===== src/rtl/io_timer_pkg.sv =====
// ---------------------------------------------------------------------------
// io_timer_pkg
// Shared definitions for the io_timer peripheral: register offsets inside the
// 8-byte IO window, CTRL/STATUS bit positions, the packed CTRL register layout
// and the prescaler divisor decode.
// No ports (package).
// ---------------------------------------------------------------------------
package io_timer_pkg;

  // Register offsets within the IO window
  localparam logic [2:0] REG_CTRL   = 3'd0;
  localparam logic [2:0] REG_STATUS = 3'd1;
  localparam logic [2:0] REG_CNT_L  = 3'd2;
  localparam logic [2:0] REG_CNT_H  = 3'd3;
  localparam logic [2:0] REG_CMP_L  = 3'd4;
  localparam logic [2:0] REG_CMP_H  = 3'd5;

  // CTRL bit positions
  localparam int CTRL_EN     = 0;
  localparam int CTRL_CTC    = 1;
  localparam int CTRL_MIE    = 2;
  localparam int CTRL_PS_LSB = 3;
  localparam int CTRL_OIE    = 6;

  // STATUS bit positions
  localparam int STAT_MATCH = 0;
  localparam int STAT_OVF   = 1;

  // CTRL register image; field order follows the bit layout MSB first
  typedef struct packed {
    logic       oie;
    logic [2:0] ps;
    logic       mie;
    logic       ctc;
    logic       en;
  } ctrl_t;

  // Prescale code to terminal count (divisor - 1)
  function automatic logic [9:0] psTerminal(input logic [2:0] code);
    logic [9:0] term;
    case (code)
      3'd0:    term = 10'd0;
      3'd1:    term = 10'd1;
      3'd2:    term = 10'd3;
      3'd3:    term = 10'd7;
      3'd4:    term = 10'd15;
      3'd5:    term = 10'd63;
      3'd6:    term = 10'd255;
      default: term = 10'd1023;
    endcase
    return term;
  endfunction

endpackage


===== src/rtl/io_timer_prescaler.sv =====
// ---------------------------------------------------------------------------
// io_timer_prescaler
// 10-bit prescale counter that emits a one-cycle tick every divisor cycles.
// Ports:
//   clk     - system clock
//   reset   - synchronous, active-high reset
//   enable  - counter runs while high, held at 0 while low
//   restart - forces the counter back to 0 on the next edge
//   ps      - 3-bit prescale code (see psTerminal)
//   tick    - one-cycle pulse when the counter is at its terminal count
// ---------------------------------------------------------------------------
module io_timer_prescaler
  import io_timer_pkg::*;
(
  input  logic       clk,
  input  logic       reset,
  input  logic       enable,
  input  logic       restart,
  input  logic [2:0] ps,
  output logic       tick
);

  logic [9:0] count_q;
  logic [9:0] count_d;
  logic [9:0] terminal;

  assign terminal = psTerminal(ps);
  assign tick     = enable && (count_q == terminal);

  // Count up to the terminal value and wrap; any restart or disable parks at 0
  always_comb begin
    count_d = count_q + 10'd1;
    if (!enable || restart || tick) begin
      count_d = 10'd0;
    end
  end

  always_ff @(posedge clk) begin
    if (reset) begin
      count_q <= 10'd0;
    end else begin
      count_q <= count_d;
    end
  end

endmodule


===== src/rtl/io_timer.sv =====
// ---------------------------------------------------------------------------
// io_timer
// Memory-mapped 16-bit timer/counter with prescaler, clear-on-compare mode,
// sticky MATCH/OVF flags, atomic 16-bit count access and a level interrupt.
// Ports:
//   clk      - system clock
//   reset    - synchronous, active-high reset
//   cs       - decoded select for the 8-byte IO window
//   addr     - register offset
//   din      - write data
//   write_en - write strobe (qualified by cs)
//   read_en  - read strobe (qualified by cs)
//   dout     - registered read data, holds until the next read
//   irq      - level interrupt request
//   irq_clr  - interrupt acknowledge, clears the enabled flags
//   pwm_out  - PWM output (only with IO_TIMER_PWM_EN)
// Configuration macro: IO_TIMER_PWM_EN adds pwm_out and double-buffers CMP.
// ---------------------------------------------------------------------------
module io_timer
  import io_timer_pkg::*;
(
  input  logic       clk,
  input  logic       reset,
  input  logic       cs,
  input  logic [2:0] addr,
  input  logic [7:0] din,
  input  logic       write_en,
  input  logic       read_en,
  output logic [7:0] dout,
  output logic       irq,
  input  logic       irq_clr
`ifdef IO_TIMER_PWM_EN
  ,
  output logic       pwm_out
`endif
);

  ctrl_t       ctrl_q;
  ctrl_t       ctrl_d;
  logic [1:0]  flags_q;
  logic [1:0]  flags_d;
  logic [15:0] cnt_q;
  logic [15:0] cnt_d;
  logic [15:0] cmp_q;
  logic [15:0] cmp_d;
  logic [7:0]  shadow_q;
  logic [7:0]  shadow_d;
  logic [7:0]  temp_q;
  logic [7:0]  temp_d;
  logic [7:0]  dout_q;
  logic [7:0]  dout_d;

  logic wr;
  logic rd;
  logic ctrlWr;
  logic statusWr;
  logic cntLWr;
  logic cntHWr;
  logic cmpLWr;
  logic cmpHWr;
  logic tickRaw;
  logic tick;
  logic cntEqCmp;
  logic ctcClear;
  logic hwMatch;
  logic hwOvf;

  assign wr       = cs && write_en;
  assign rd       = cs && read_en;
  assign ctrlWr   = wr && (addr == REG_CTRL);
  assign statusWr = wr && (addr == REG_STATUS);
  assign cntLWr   = wr && (addr == REG_CNT_L);
  assign cntHWr   = wr && (addr == REG_CNT_H);
  assign cmpLWr   = wr && (addr == REG_CMP_L);
  assign cmpHWr   = wr && (addr == REG_CMP_H);

  io_timer_prescaler u_prescaler (
    .clk     (clk),
    .reset   (reset),
    .enable  (ctrl_q.en),
    .restart (ctrlWr || cntLWr),
    .ps      (ctrl_q.ps),
    .tick    (tickRaw)
  );

  // A CTRL write that turns the timer off swallows a tick landing on the same edge
  assign tick     = tickRaw && !(ctrlWr && !din[CTRL_EN]);
  assign cntEqCmp = (cnt_q == cmp_q);
  assign ctcClear = ctrl_q.ctc && cntEqCmp;
  assign hwMatch  = tick && cntEqCmp;
  assign hwOvf    = tick && (cnt_q == 16'hFFFF);

  assign irq  = (flags_q[STAT_MATCH] && ctrl_q.mie) || (flags_q[STAT_OVF] && ctrl_q.oie);
  assign dout = dout_q;

  // Control register and the CNT_H staging byte
  always_comb begin
    ctrl_d = ctrl_q;
    temp_d = temp_q;
    if (ctrlWr) begin
      ctrl_d.en  = din[CTRL_EN];
      ctrl_d.ctc = din[CTRL_CTC];
      ctrl_d.mie = din[CTRL_MIE];
      ctrl_d.ps  = din[CTRL_PS_LSB +: 3];
      ctrl_d.oie = din[CTRL_OIE];
    end
    if (cntHWr) begin
      temp_d = din;
    end
  end

  // Counter: a CNT_L load overrides the tick increment
  always_comb begin
    cnt_d = cnt_q;
    if (tick) begin
      cnt_d = ctcClear ? 16'd0 : cnt_q + 16'd1;
    end
    if (cntLWr) begin
      cnt_d = {temp_q, din};
    end
  end

  // Sticky flags: software clears first, hardware sets last so they win
  always_comb begin
    flags_d = flags_q;
    if (statusWr) begin
      flags_d = flags_q & ~din[1:0];
    end
    if (irq_clr) begin
      if (ctrl_q.mie) flags_d[STAT_MATCH] = 1'b0;
      if (ctrl_q.oie) flags_d[STAT_OVF]   = 1'b0;
    end
    if (hwMatch) flags_d[STAT_MATCH] = 1'b1;
    if (hwOvf)   flags_d[STAT_OVF]   = 1'b1;
  end

  // Read path returns pre-edge values; a CNT_L read snapshots the high byte
  always_comb begin
    dout_d   = dout_q;
    shadow_d = shadow_q;
    if (rd) begin
      case (addr)
        REG_CTRL:   dout_d = {1'b0, ctrl_q};
        REG_STATUS: dout_d = {6'b0, flags_q};
        REG_CNT_L:  dout_d = cnt_q[7:0];
        REG_CNT_H:  dout_d = shadow_q;
        REG_CMP_L:  dout_d = cmp_q[7:0];
        REG_CMP_H:  dout_d = cmp_q[15:8];
        default:    dout_d = 8'h00;
      endcase
      if (addr == REG_CNT_L) begin
        shadow_d = cnt_q[15:8];
      end
    end
  end

`ifdef IO_TIMER_PWM_EN
  logic [15:0] cmpBuf_q;
  logic [15:0] cmpBuf_d;
  logic        pwm_q;
  logic        pwm_d;
  logic        wrapNow;

  // The count wraps to zero through CTC clear or 0xFFFF rollover, unless reloaded
  assign wrapNow = tick && (ctcClear || (cnt_q == 16'hFFFF)) && !cntLWr;

  // CMP writes land in the buffer; the active compare follows the buffer
  // while stopped and otherwise only at a wrap, so a period never tears
  always_comb begin
    cmpBuf_d = cmpBuf_q;
    if (cmpLWr) cmpBuf_d[7:0]  = din;
    if (cmpHWr) cmpBuf_d[15:8] = din;
    cmp_d = cmp_q;
    if (!ctrl_q.en) begin
      cmp_d = cmpBuf_d;
    end else if (wrapNow) begin
      cmp_d = cmpBuf_q;
    end
  end

  assign pwm_d   = ctrl_q.en && (cnt_q < cmp_q);
  assign pwm_out = pwm_q;

  always_ff @(posedge clk) begin
    if (reset) begin
      cmpBuf_q <= 16'd0;
      pwm_q    <= 1'b0;
    end else begin
      cmpBuf_q <= cmpBuf_d;
      pwm_q    <= pwm_d;
    end
  end
`else
  // Compare bytes are written straight into the active compare register
  always_comb begin
    cmp_d = cmp_q;
    if (cmpLWr) cmp_d[7:0]  = din;
    if (cmpHWr) cmp_d[15:8] = din;
  end
`endif

  always_ff @(posedge clk) begin
    if (reset) begin
      ctrl_q   <= '0;
      flags_q  <= 2'b00;
      cnt_q    <= 16'd0;
      cmp_q    <= 16'd0;
      shadow_q <= 8'h00;
      temp_q   <= 8'h00;
      dout_q   <= 8'h00;
    end else begin
      ctrl_q   <= ctrl_d;
      flags_q  <= flags_d;
      cnt_q    <= cnt_d;
      cmp_q    <= cmp_d;
      shadow_q <= shadow_d;
      temp_q   <= temp_d;
      dout_q   <= dout_d;
    end
  end

endmodule


===== config.mk =====
export PLATFORM = asap7
export DESIGN_NAME = io_timer
export DESIGN_NICKNAME = d
export VERILOG_FILES = /design/src/rtl/io_timer_pkg.sv /design/src/rtl/io_timer_prescaler.sv /design/src/rtl/io_timer.sv
export SDC_FILE = /design/constraint.sdc
export NUM_CORES = 1
export LEC_CHECK = 0
export BUFFER_PORTS_ARGS = -buffer_cell BUFx2_ASAP7_75t_R
export CAP_MARGIN = 20
export CORE_MARGIN = 1
export CORE_UTILIZATION = 30
export CORNER = TC
export DETAILED_ROUTE_END_ITERATION = 8
export PLACE_DENSITY_LB_ADDON = 0.15
export RECOVER_POWER = 25
export SYNTH_ARGS = -nofsm -noshare
export SYNTH_HDL_FRONTEND = slang
export SYNTH_SLANG_ARGS = --single-unit

===== constraint.sdc =====
# times in ps, capacitances in fF
create_clock -name clk -period 620 [get_ports clk]
set_input_delay 62 -clock clk [delete_from_list [all_inputs] [get_ports clk]]
set_output_delay 62 -clock clk [all_outputs]
set_load 5 [all_outputs]

===== asap7_excerpts/config.mk =====
# From asap7/config.mk (excerpt)
# A value set with ?= is a default, which the design's own settings replace.
export DONT_USE_CELLS          = *x1p*_ASAP7* *xp*_ASAP7*
export DONT_USE_CELLS          += SDF* ICG*
export IO_PLACER_H             ?= M4
export IO_PLACER_V             ?= M5
export MIN_ROUTING_LAYER       ?= M2
export MIN_CLK_ROUTING_LAYER   ?= M4
export MAX_ROUTING_LAYER       ?= M7

===== asap7_excerpts/tech.lef =====
# From asap7/lef/asap7_tech_1x_201209.lef (excerpt)
LAYER M2
  TYPE ROUTING ;
  DIRECTION HORIZONTAL ;
  WIDTH 0.018 ;
  PITCH 0.045 0.036 ;
END M2
LAYER M3
  TYPE ROUTING ;
  DIRECTION VERTICAL ;
  PITCH 0.036 ;
  WIDTH 0.018 ;
END M3
LAYER M4
  TYPE ROUTING ;
  DIRECTION HORIZONTAL ;
  PITCH 0.048 ;
  WIDTH 0.024 ;
END M4
LAYER M5
  TYPE ROUTING ;
  DIRECTION VERTICAL ;
  PITCH 0.048 ;
  WIDTH 0.024 ;
END M5
LAYER M6
  TYPE ROUTING ;
  DIRECTION HORIZONTAL ;
  PITCH 0.064 ;
  WIDTH 0.032 ;
END M6
LAYER M7
  TYPE ROUTING ;
  DIRECTION VERTICAL ;
  PITCH 0.064 ;
  WIDTH 0.032 ;
  TYPE ROUTING ;
  DIRECTION VERTICAL ;
END M7
# From asap7/lef/asap7sc7p5t_28_R_1x_220121a.lef (excerpt)
SITE asap7sc7p5t
  CLASS CORE ;
  SIZE 0.054 BY 0.270 ;
END asap7sc7p5t

===== asap7_excerpts/setRC.tcl =====
# From asap7/setRC.tcl (excerpt)
# Resistance in kohm and capacitance in fF, per um of wire. Final timing uses extracted values instead.
set_layer_rc -layer M2 -resistance 4.62311E-02 -capacitance 1.84542E-01
set_layer_rc -layer M3 -resistance 3.63251E-02 -capacitance 1.53955E-01
set_layer_rc -layer M4 -resistance 2.03083E-02 -capacitance 1.89434E-01
set_layer_rc -layer M5 -resistance 1.93005E-02 -capacitance 1.71593E-01
set_layer_rc -layer M6 -resistance 1.18619E-02 -capacitance 1.76146E-01
set_layer_rc -layer M7 -resistance 1.25311E-02 -capacitance 1.47030E-01
set_wire_rc -signal -resistance 3.23151E-02 -capacitance 1.73323E-01
set_wire_rc -clock -resistance 5.13971E-02 -capacitance 1.44549E-01

===== asap7_excerpts/cells.lib =====
/* An excerpt, not the whole library; the values are those that the flow read. It holds, for a
   selection of cell families, the type with the most instances after synthesis (run 1). Some cells
   of the worst setup path after layout (run 1) are included. Some of that path's arcs have their
   delay table, with only the index points near the path's slews and loads. Further tables are
   examples, with their first few index points only. Units and nominal conditions, the same in each
   file, are given once. Everything else is left out. */
/* asap7/lib/NLDM/asap7sc7p5t_INVBUF_RVT_TT_nldm_220122.lib.gz */
library (asap7sc7p5t_INVBUF_RVT_TT_nldm_211120) {
  delay_model : table_lookup;
  capacitive_load_unit (1,ff);
  leakage_power_unit : "1pW";
  time_unit : "1ps";
  voltage_unit : "1V";
  input_threshold_pct_fall : 50;
  input_threshold_pct_rise : 50;
  nom_temperature : 25;
  nom_voltage : 0.7;
  output_threshold_pct_fall : 50;
  output_threshold_pct_rise : 50;
  slew_lower_threshold_pct_fall : 10;
  slew_lower_threshold_pct_rise : 10;
  slew_upper_threshold_pct_fall : 90;
  slew_upper_threshold_pct_rise : 90;
  operating_conditions (PVT_0P7V_25C) {
    process : 1;
    temperature : 25;
    voltage : 0.7;
  }
  cell (INVx1_ASAP7_75t_R) {
    area : 0.04374;
    leakage_power () {
      value : 51.1588;
    }
    pin (Y) {
      direction : output;
      function : "!A";
    }
    pin (A) {
      direction : input;
      capacitance : 0.619928;
    }
  }
}
/* asap7/lib/NLDM/asap7sc7p5t_OA_RVT_TT_nldm_211120.lib.gz */
library (asap7sc7p5t_OA_RVT_TT_nldm_211120) {
  lu_table_template (delay_template_7x7_x1) {
    variable_1 : input_net_transition;
    variable_2 : total_output_net_capacitance;
  }
  cell (OA211x2_ASAP7_75t_R) {
    area : 0.11664;
    leakage_power () {
      value : 158.446;
    }
    pin (Y) {
      direction : output;
      function : "(A1 * B * C) + (A2 * B * C)";
    }
    pin (A1) {
      direction : input;
      capacitance : 0.488092;
    }
    pin (A2) {
      direction : input;
      capacitance : 0.516908;
    }
    pin (B) {
      direction : input;
      capacitance : 0.393812;
    }
    pin (C) {
      direction : input;
      capacitance : 0.404454;
    }
  }
  cell (OA21x2_ASAP7_75t_R) {
    area : 0.10206;
    pin (Y) {
      direction : output;
      function : "(A1 * B) + (A2 * B)";
      timing () {
        related_pin : "A2";
        timing_sense : positive_unate;
        timing_type : combinational;
        cell_rise (delay_template_7x7_x1) {
          index_1 ("5, 10, 20, 40");
          index_2 ("1.44, 2.88, 5.76");
          values ( \
            "20.4887, 24.1613, 30.5242", \
            "21.9589, 25.6327, 31.9927", \
            "25.0815, 28.7889, 35.1427", \
            "30.4579, 34.2161, 40.6171" \
          );
        }
      }
    }
    pin (A1) {
      direction : input;
      capacitance : 0.554684;
    }
    pin (A2) {
      direction : input;
      capacitance : 0.584891;
    }
    pin (B) {
      direction : input;
      capacitance : 0.572654;
    }
  }
}
/* asap7/lib/NLDM/asap7sc7p5t_SEQ_RVT_TT_nldm_220123.lib */
library (asap7sc7p5t_SEQ_RVT_TT_nldm_220123) {
  lu_table_template (delay_template_7x7) {
    variable_1 : input_net_transition;
    variable_2 : total_output_net_capacitance;
  }
  power_lut_template (passive_power_template_7x1) {
    variable_1 : input_transition_time;
  }
  cell (DFFHQNx1_ASAP7_75t_R) {
    area : 0.2916;
    leakage_power () {
      value : 229.737;
    }
    pin (QN) {
      direction : output;
      function : "IQN";
      timing () {
        related_pin : "CLK";
        timing_sense : non_unate;
        timing_type : rising_edge;
        cell_fall (delay_template_7x7) {
          index_1 ("20, 40");
          index_2 ("5.76, 11.52, 23.04");
          values ( \
            "76.3841, 97.0178, 135.181", \
            "82.014, 102.663, 140.816" \
          );
        }
      }
    }
    pin (CLK) {
      direction : input;
      capacitance : 0.474736;
      internal_power () {
        when : "(!D * !QN)";
        fall_power (passive_power_template_7x1) {
          index_1 ("5, 10, 20");
          values ( \
            "0.573837, 0.570405, 0.564506" \
          );
        }
      }
    }
    pin (D) {
      direction : input;
      capacitance : 0.558822;
    }
    ff (IQN,IQNN) {
      clocked_on : "CLK";
      next_state : "!D";
    }
  }
}
/* asap7/lib/NLDM/asap7sc7p5t_SIMPLE_RVT_TT_nldm_211120.lib.gz */
library (asap7sc7p5t_SIMPLE_RVT_TT_nldm_211120) {
  lu_table_template (delay_template_7x7_x1) {
    variable_1 : input_net_transition;
    variable_2 : total_output_net_capacitance;
  }
  cell (AND2x2_ASAP7_75t_R) {
    area : 0.08748;
    pin (Y) {
      direction : output;
      function : "(A * B)";
      timing () {
        related_pin : "B";
        timing_sense : positive_unate;
        timing_type : combinational;
        cell_rise (delay_template_7x7_x1) {
          index_1 ("40, 80");
          index_2 ("11.52, 23.04");
          values ( \
            "50.9233, 73.883", \
            "57.8838, 80.9535" \
          );
        }
      }
    }
    pin (A) {
      direction : input;
      capacitance : 0.483326;
    }
    pin (B) {
      direction : input;
      capacitance : 0.526322;
    }
  }
  cell (AND4x1_ASAP7_75t_R) {
    area : 0.10206;
    pin (Y) {
      direction : output;
      function : "(A * B * C * D)";
      timing () {
        related_pin : "A";
        timing_sense : positive_unate;
        timing_type : combinational;
        cell_rise (delay_template_7x7_x1) {
          index_1 ("80, 160");
          index_2 ("0.72, 1.44");
          values ( \
            "42.5399, 46.7576", \
            "53.2209, 57.5079" \
          );
        }
      }
    }
    pin (A) {
      direction : input;
      capacitance : 0.59462;
    }
    pin (B) {
      direction : input;
      capacitance : 0.552521;
    }
    pin (C) {
      direction : input;
      capacitance : 0.549304;
    }
    pin (D) {
      direction : input;
      capacitance : 0.567779;
    }
  }
  cell (AND5x1_ASAP7_75t_R) {
    area : 0.11664;
    pin (Y) {
      direction : output;
      function : "(A * B * C * D * E)";
      timing () {
        related_pin : "B";
        timing_sense : positive_unate;
        timing_type : combinational;
        cell_rise (delay_template_7x7_x1) {
          index_1 ("10, 20");
          index_2 ("5.76, 11.52, 23.04");
          values ( \
            "58.3083, 81.8358, 127.496", \
            "60.5569, 84.0896, 129.775" \
          );
        }
      }
    }
    pin (A) {
      direction : input;
      capacitance : 0.515454;
    }
    pin (B) {
      direction : input;
      capacitance : 0.467662;
    }
    pin (C) {
      direction : input;
      capacitance : 0.466734;
    }
    pin (D) {
      direction : input;
      capacitance : 0.468173;
    }
    pin (E) {
      direction : input;
      capacitance : 0.505024;
    }
  }
  cell (NAND2x1_ASAP7_75t_R) {
    area : 0.08748;
    leakage_power () {
      value : 91.2355;
    }
    pin (Y) {
      direction : output;
      function : "(!A) + (!B)";
      timing () {
        related_pin : "A";
        timing_sense : negative_unate;
        timing_type : combinational;
        cell_rise (delay_template_7x7_x1) {
          index_1 ("40, 80, 160");
          index_2 ("1.44, 2.88, 5.76");
          values ( \
            "25.3203, 32.1452, 43.7216", \
            "34.8475, 43.9521, 58.3469", \
            "48.1528, 60.5689, 80.4883" \
          );
        }
      }
    }
    pin (A) {
      direction : input;
      capacitance : 0.990183;
    }
    pin (B) {
      direction : input;
      capacitance : 0.990331;
    }
  }
  cell (OR3x1_ASAP7_75t_R) {
    area : 0.08748;
    pin (Y) {
      direction : output;
      function : "(A) + (B) + (C)";
      timing () {
        related_pin : "C";
        timing_sense : positive_unate;
        timing_type : combinational;
        cell_rise (delay_template_7x7_x1) {
          index_1 ("20, 40, 80");
          index_2 ("0.72, 1.44");
          values ( \
            "19.1532, 22.2542", \
            "23.645, 26.787", \
            "29.68, 32.863" \
          );
        }
      }
    }
    pin (A) {
      direction : input;
      capacitance : 0.591509;
    }
    pin (B) {
      direction : input;
      capacitance : 0.553062;
    }
    pin (C) {
      direction : input;
      capacitance : 0.553348;
    }
  }
}

Cells and area after synthesis (run 1), for the excerpt's cell types
cells by type
  cell type                      number  total area (um2)
  DFFHQNx1                       75      21.870
  NAND2x1                        59      5.161
  OA211x2                        47      5.482
  INVx1                          29      1.268
  OR3x1                          23      2.012
  OA21x2                         18      1.837
  AND2x2                         16      1.400
  AND4x1                         12      1.225
  AND5x1                         1       0.117
  types not in the excerpt (26)  178     21.549
  total                          458     61.921

Worst setup path after layout (run 1), arc by arc
Loads are pin plus wire capacitance. Wire resistance can move a delay away from a plain table lookup.

start of the path
  kind = register to register
  launch clock arrival = 65.1 ps

arcs
  cell type  arc        transitions   wire delay to the input (ps)  slew at the input (ps)  fanout  load capacitance (fF)  cell delay (ps)  arrival at the output (ps)
  DFFHQNx1   CLK to QN  rise to fall  0.0                           26.5                    10      10.38                  93.7             158.8
  NAND2x1    A to Y     fall to rise  1.3                           88.3                    3       2.55                   43.5             203.5
  OR3x1      C to Y     rise to rise  0.2                           46.8                    2       1.18                   26.6             230.4
  AND5x1     B to Y     rise to rise  0.1                           14.8                    4       3.80                   51.1             281.5
  AND2x2     B to Y     rise to rise  0.8                           43.4                    20      17.89                  62.9             345.1
  AND4x1     A to Y     rise to rise  2.6                           88.3                    1       0.94                   44.9             392.7
  OA21x2     A2 to Y    rise to rise  0.1                           17.7                    1       0.62                   22.3             415.1

at the end point
  data arrival time = 415.1 ps
  data required time = 673.2 ps
  path slack = 258.1 ps

==> results of run 1 <==
==> per-layer routing <==
metal	track usage (%)	vias to the layer above	wire length [µm]
M1	-	1658	-
M2	17.3	2486	656
M3	12.7	213	690
M4	2.18	23	122
M5	1.44	0	23
M6	0	0	0
M7	0	-	0
==> layout make-up <==
type                    instances  area (µm²)  share of cell area, %
inverters                      29        1.27                   1.89
multi-input cells             320        35.9                   53.5
clock inverters                 1      0.0729                  0.109
clock buffers                  15        2.99                   4.45
flip-flops and latches         75        21.9                   32.6
well taps                     104        3.03                   4.51
repair buffers                 27        2.00                   2.97
==> flip-flops by register name (all words and copies together) (netlist names) <==
| signal | flops |
|---|---|
| cmp_q | 16 |
| cnt_q | 16 |
| ctrl_q | 7 |
| dout | 8 |
| flags_q | 2 |
| shadow_q | 8 |
| temp_q | 8 |
| u_prescaler.count_q | 10 |
==> logic make-up after synthesis <==
| logic type | share of synthesized area, % |
|---|---|
| AND/OR/NAND/NOR | 25.0 |
| AO/OA/AOI/OAI | 26.6 |
| flip-flops | 35.3 |
| XOR/XNOR | 6.50 |
| buffers and inverters | 6.64 |
==> how the worst min path moves through the flow <==
stage             from         end  cells past startpoint
4_1_cts          reset  flags_q[0]                      2
5_1_grt          reset  flags_q[0]                      2
6_report         reset  flags_q[0]                      2
3_3_place_gp   dout[0]     dout[0]                      1
3_5_place_dp   dout[0]     dout[0]                      1
2_1_floorplan  dout[3]     dout[3]                      1
==> per-stage QoR <==
step	std cells	util, %
after global placement	555	31.9
after CTS	571	33.4
after global routing	571	33.4
final	571	33.4
after floorplan	458	-
after detailed placement	555	31.9
==> power by group through the flow <==
stage | clock [W] | combinational [W] | sequential, W
after floorplan | 0 | 0.0000240 | 0.000155
after global placement | 0 | 0.0000288 | 0.000156
after detailed placement | 0 | 0.0000288 | 0.000156
after CTS | 0.000157 | 0.0000289 | 0.000150
after global routing | 0.000161 | 0.0000303 | 0.000150
final | 0.000156 | 0.0000288 | 0.000150
==> cell usage after synthesis, types with 13 or more instances <==
cell and instances:
AND2x2 16, NAND2x1 59, OR2x2 13, XOR2x2 20, OR3x1 23, OA211x2 47, OA21x2 18, DFFHQNx1 75
INVx1 29, AND3x1 16, BUFx2 23
==> results.yml, run 1 <==
global_route:
  grt_max_degree: 33
  grt_util_all_layers_pct: 6.89
  gr-total-overflow: 0
  grt_first_pass_wirelength_um: 2230
  first_global_vias: 3888
sta:
  final.min_clock_period_ps: 362
  fin_setup_tns_ps: 0
  holdWs_ps: 19.0
  period_share_pct: 58.4
  setup_viol: 0
  drv_slew: 0
  final-hold-violation-count: 0
  clock_skew_ps: 4.49
  setup_ws_ps: 258
  fmax_mhz: 2760
  max_slew_margin_pct: 41.2
  rsz0062_at_grt: "no"
  worst-slew-pin-transition_ps: 188
status:
  status: "complete, no violations"
power:
  vdd_drop_max_uv: 1910
  p_int_w: 0.000259
  p_sw_w: 0.0000755
  powerDensity_nw_per_um2: 4980
  seqPwrFrac_pct: 44.8
  combPwrFrac_pct: 8.6
  switching_share_pct: 22.6
  p_leak_nw: 62.3
  p_total_w: 0.000334
  clockPowerShare_pct: 46.6
placed_design:
  io_buffer_count: 25
  place_area_um2: 64.1
  pre_cts_ws_ps: 252
  dpl.hpwl_um: 1090
  routabilityCongestion: 0.567
clock_tree:
  ctsRootBufferMaster: "BUFx4"
  cts_buffers: 9
  clkLatencyLatePin_ps: 66
  htree_levels: 3
  clkSinkCount: 75
  cts_buffer_depth: 2
  cts_tree: "built"
  path_clk_slew_ps: 27
  post_cts_resized: 0
  ctsHoldBuffers: 0
  postCtsSetupBuffers: 0
finish:
  final_nets: 479
  layout-drive-gt1-share_pct: 39.0
  diodes: 0
  layout_common_cells: "75 x DFFHQNx1, 59 x NAND2x1, 47 x OA211x2"
  n_fill_cell: 948
  area_growth_pct: 8.48
  final_common_cell: "DFFHQNx1"
  postLayoutCellArea_um2: 67.2
routing:
  drtPass1Iterations: 6
  drc_errors: 0
  drtIter0Drc: 155
  routed_wl_um: 1490
  postRouteAntennaNets: 0
  post_drt_via_cell_ratio: 7.67
  post_drt_wl_per_cell_um: 2.61
  vias: 4380
worst_setup_path:
  worst-path-stages: 6
  rr_startpoint: "ctrl_q[5]"
  startpoint_type: "flip-flop"
  cp_max_fo: 20
  critical_path.startpoint: "ctrl_q[5]"
  cpLargestDelayFamily: "simple AND/OR/NAND/NOR gates"
  worstReg2RegEnd: "cnt_q[13]"
  rr_worst_depth: 6
  max_stage_delay_ps: 94
  path_cells: "NAND2x1 > OR3x1 > AND5x1 > AND2x2 > AND4x1 > OA21x2"
  endpoint: "cnt_q[13]"
  crit_slowest_cell: "DFFHQNx1"
  criticalPathCategory: "reg2reg"
  worstPathArrival_ps: 415
  end_kind: "flip-flop"
  cp_data_required_time_ps: 673
  crit_buf_inv: 0
  rrSetupSlack_ps: 258
logic_synthesis:
  yosysWarnings: 1
  synthCells: 458
  synth_top_area_share_pct: 35.3
  synthDistinctLibCells: 35
  yosysTopAreaCell: "DFFHQNx1"
  ys_top_cells_by_area: "DFFHQNx1 35%, OA211x2 8.9%, NAND2x1 8.3%"
  async_reset_ff_share_pct: 0
  ys_seq_area_share_pct: 35.3
  syn_area_um2: 61.9
  synth-main-ff-cell: "DFFHQNx1"
  synthesis.nets: 475
  avgSynthCellArea_um2: 0.135
  ys_ff_latch: 75
floorplanning:
  die_y_um: 16.4
  core_area_um2: 201
  rows: 52
  start_util_pct: 30.8
  die_w_um: 16.4
  ioPinCount: 26
  die_area_um2: 268
worst_hold_path:
  hold_class: "in2reg"
flow_run:
  drv_cap: 0
Note: power is estimated with default switching activity, not from simulation.
==> inputs of run 2 (changes only) <==
Settings changed: ABC_AREA from default to 1.
Clock period 620 ps to 370 ps, I/O delays scaled along.
==> results.yml, run 2 <==
status:
  status: "complete, no violations"
logic_synthesis:
  ys_top_cells_by_count: "82 x INVx1, 78 x NAND2x1, 75 x DFFHQNx1"
  yosysTopAreaCell: "DFFHQNx1"
  ys_seq_area_share_pct: 33.6
  synthMostInstantiatedCell: "INVx1"
  avgSynthCellArea_um2: 0.124
  synth_top_area_share_pct: 33.6
  ys_top_cells_by_area: "DFFHQNx1 34%, NAND2x1 10%, OA211x2 6.3%"
  synthDistinctLibCells: 34
  synthesis.nets: 541
  syn_area_um2: 65.1
  synthCells: 524
  ys_ff_latch: 75
  yosysWarnings: 1
  async_reset_ff_share_pct: 0
  synth-main-ff-cell: "DFFHQNx1"
power:
  seqPwrFrac_pct: 55.1
  vdd_drop_max_uv: 1620
  p_int_w: 0.000326
  switching_share_pct: 27.7
  combPwrFrac_pct: 11.5
  p_sw_w: 0.000125
  p_leak_nw: 65.6
  clockPowerShare_pct: 33.4
  powerDensity_nw_per_um2: 6420
routing:
  post_drt_wl_per_cell_um: 2.21
  post_drt_via_cell_ratio: 6.51
  wirelength_m2_um: 670
  drtIter0Drc: 93
  routed_wl_um: 1470
  wl_m3_um: 697
  vias: 4322
  drc_errors: 0
  drtPass1Iterations: 4
  wl_m4_um: 81
  postRouteAntennaNets: 0
  top_layer: "M5"
clock_tree:
  cts_buffer_depth: 2
  cts_buffers: 9
  path_clk_slew_ps: 26
  ctsRootBufferMaster: "BUFx4"
  cts_tree: "built"
  clkLatencyLatePin_ps: 65
  postCtsSetupBuffers: 0
  post_cts_resized: 0
  clkSinkCount: 75
  htree_levels: 3
floorplanning:
  core_area_um2: 214
  rows: 54
  ioPinCount: 26
  die_area_um2: 280
  die_y_um: 16.7
  die_w_um: 16.7
  start_util_pct: 30.4
finish:
  stdcell_count: 664
  top_regs: "cmp_q (16), cnt_q (16), u_prescaler.count_q (10)"
  layout-drive-gt1-share_pct: 32.9
  layout_common_cells: "84 x INVx1, 78 x NAND2x1, 75 x DFFHQNx1"
  fin_util_pct: 32.8
  final_nets: 568
  area_growth_pct: 7.93
  diodes: 0
  final_common_cell: "INVx1"
sta:
  rsz0062_at_grt: "no"
  drv_slew: 0
  final.min_clock_period_ps: 338
  setup_ws_ps: 32.3
  period_share_pct: 91.3
  clock_skew_ps: 3.83
  holdWs_ps: 7.43
  max_slew_margin_pct: 65.9
  setup_viol: 0
  fmax_mhz: 2960
  worst-slew-pin-transition_ps: 109
  final-hold-violation-count: 0
  fin_setup_tns_ps: 0
global_route:
  grt_util_all_layers_pct: 6.49
  first_global_vias: 3961
  grt_first_pass_wirelength_um: 2220
  gr-total-overflow: 0
  grt_max_degree: 45
worst_setup_path:
  crit_slowest_cell: "DFFHQNx1"
  end_kind: "flip-flop"
  max_stage_delay_ps: 99
  path_cells: "NOR2x2 > NOR2x2 > AOI21x1 > NAND2x1 > NOR2x2 > NAND2x2 > OAI21x1 > BUFx3 > OA21x2 > AOI21x1"
  cpLargestDelayFamily: "simple AND/OR/NAND/NOR gates"
  rrSetupSlack_ps: 32
  cp_max_fo: 12
  cp_data_required_time_ps: 420
  criticalPathCategory: "reg2reg"
  worstPathArrival_ps: 388
  path_common_cell: "NOR2x2"
  crit_buf_inv: 1
  startpoint_type: "flip-flop"
placed_design:
  dpl.hpwl_um: 1120
  place_inst: 643
  pre_cts_ws_ps: 33.5
  routabilityCongestion: 0.546
  io_buffer_count: 25
flow_run:
  drv_cap: 0
worst_hold_path:
  hold_class: "in2reg"
==> run 2: cell count changes in the layout (fill, tap and decap cells not counted), moves of 8 or more <==
cell	change
BUFx2	+9
OA22x2	-9
AOI211x1	-8
NAND3x1	+9
NOR2x1	+14
OA211x2	-12
AOI21x1	+27
NAND2x1	+19
AND4x1	-12
INVx1	+55
OR3x1	-15
OA21x2	+18
OR2x2	-12
NOR2x2	+8
==> run 2: cell type report <==
class / count / area (µm²)
fill: 1048 / 144
multi-input combinational: 337 / 36.8
sequential: 75 / 21.9
inverter: 88 / 3.91
tap: 108 / 3.15
timing repair buffer: 40 / 3.05
clock buffer: 13 / 1.25
clock inverter: 3 / 0.277
==> run 2: power groups by stage <==
stage	combinational (W)	clock, W	sequential [W]
final	0.0000519	0.000151	0.000248
after global routing	0.0000547	0.000162	0.000249
after floorplan	0.0000419	0	0.000258
after detailed placement	0.0000520	0	0.000259
after CTS	0.0000528	0.000154	0.000248
after global placement	0.0000520	0	0.000259
==> run 2: per-stage QoR <==
stage	power, W	instance area (µm²)
detailed placement	0.000311	68.6
global route	0.000465	70.3
finish	0.000451	70.3
CTS	0.000456	70.4
floorplan	0.000300	65.1
global placement	0.000311	68.6
==> run 2: layer usage <==
layer | vias to the layer above | track usage, %
M7 | - | 0
M5 | 0 | 0.980
M1 | 1754 | -
M2 | 2397 | 16.0
M3 | 155 | 12.6
M4 | 16 | 1.93
M6 | 0 | 0
==> run 2: cells by family (layout without fill, tap and decap cells) <==
kind of cell,count (synthesis),after routing,synth area share [%]
buf+inv,112,144,9.68
flops,75,75,33.6
compound gates,140,140,24.6
xor+xnor,28,28,6.94
simple gates,169,169,25.2
==> run 2: final timing paths <==
check | startpoint | to | cells after the start
setup reg to reg | ctrl_q[5] | cnt_q[11] | 10
hold reg to reg | dout[0] | dout[0] | 1
setup / recovery | ctrl_q[5] | cnt_q[11] | 10
hold / removal | irq_clr | flags_q[1] | 3
==> run 2: worst register-to-register path, delay by kind of cell, from the launching register on <==
family	cells	stage delay, ps
DFF	1	99
buffers and inverters	1	37
and+or+nand+nor	5	111
AOI/OAI and AO/OA	4	77
==> run 2: timing repair <==
item	CTS	global route
hold buffers	4	1
endpoints found under the setup margin	0	0
hold endpoints to repair	4	1
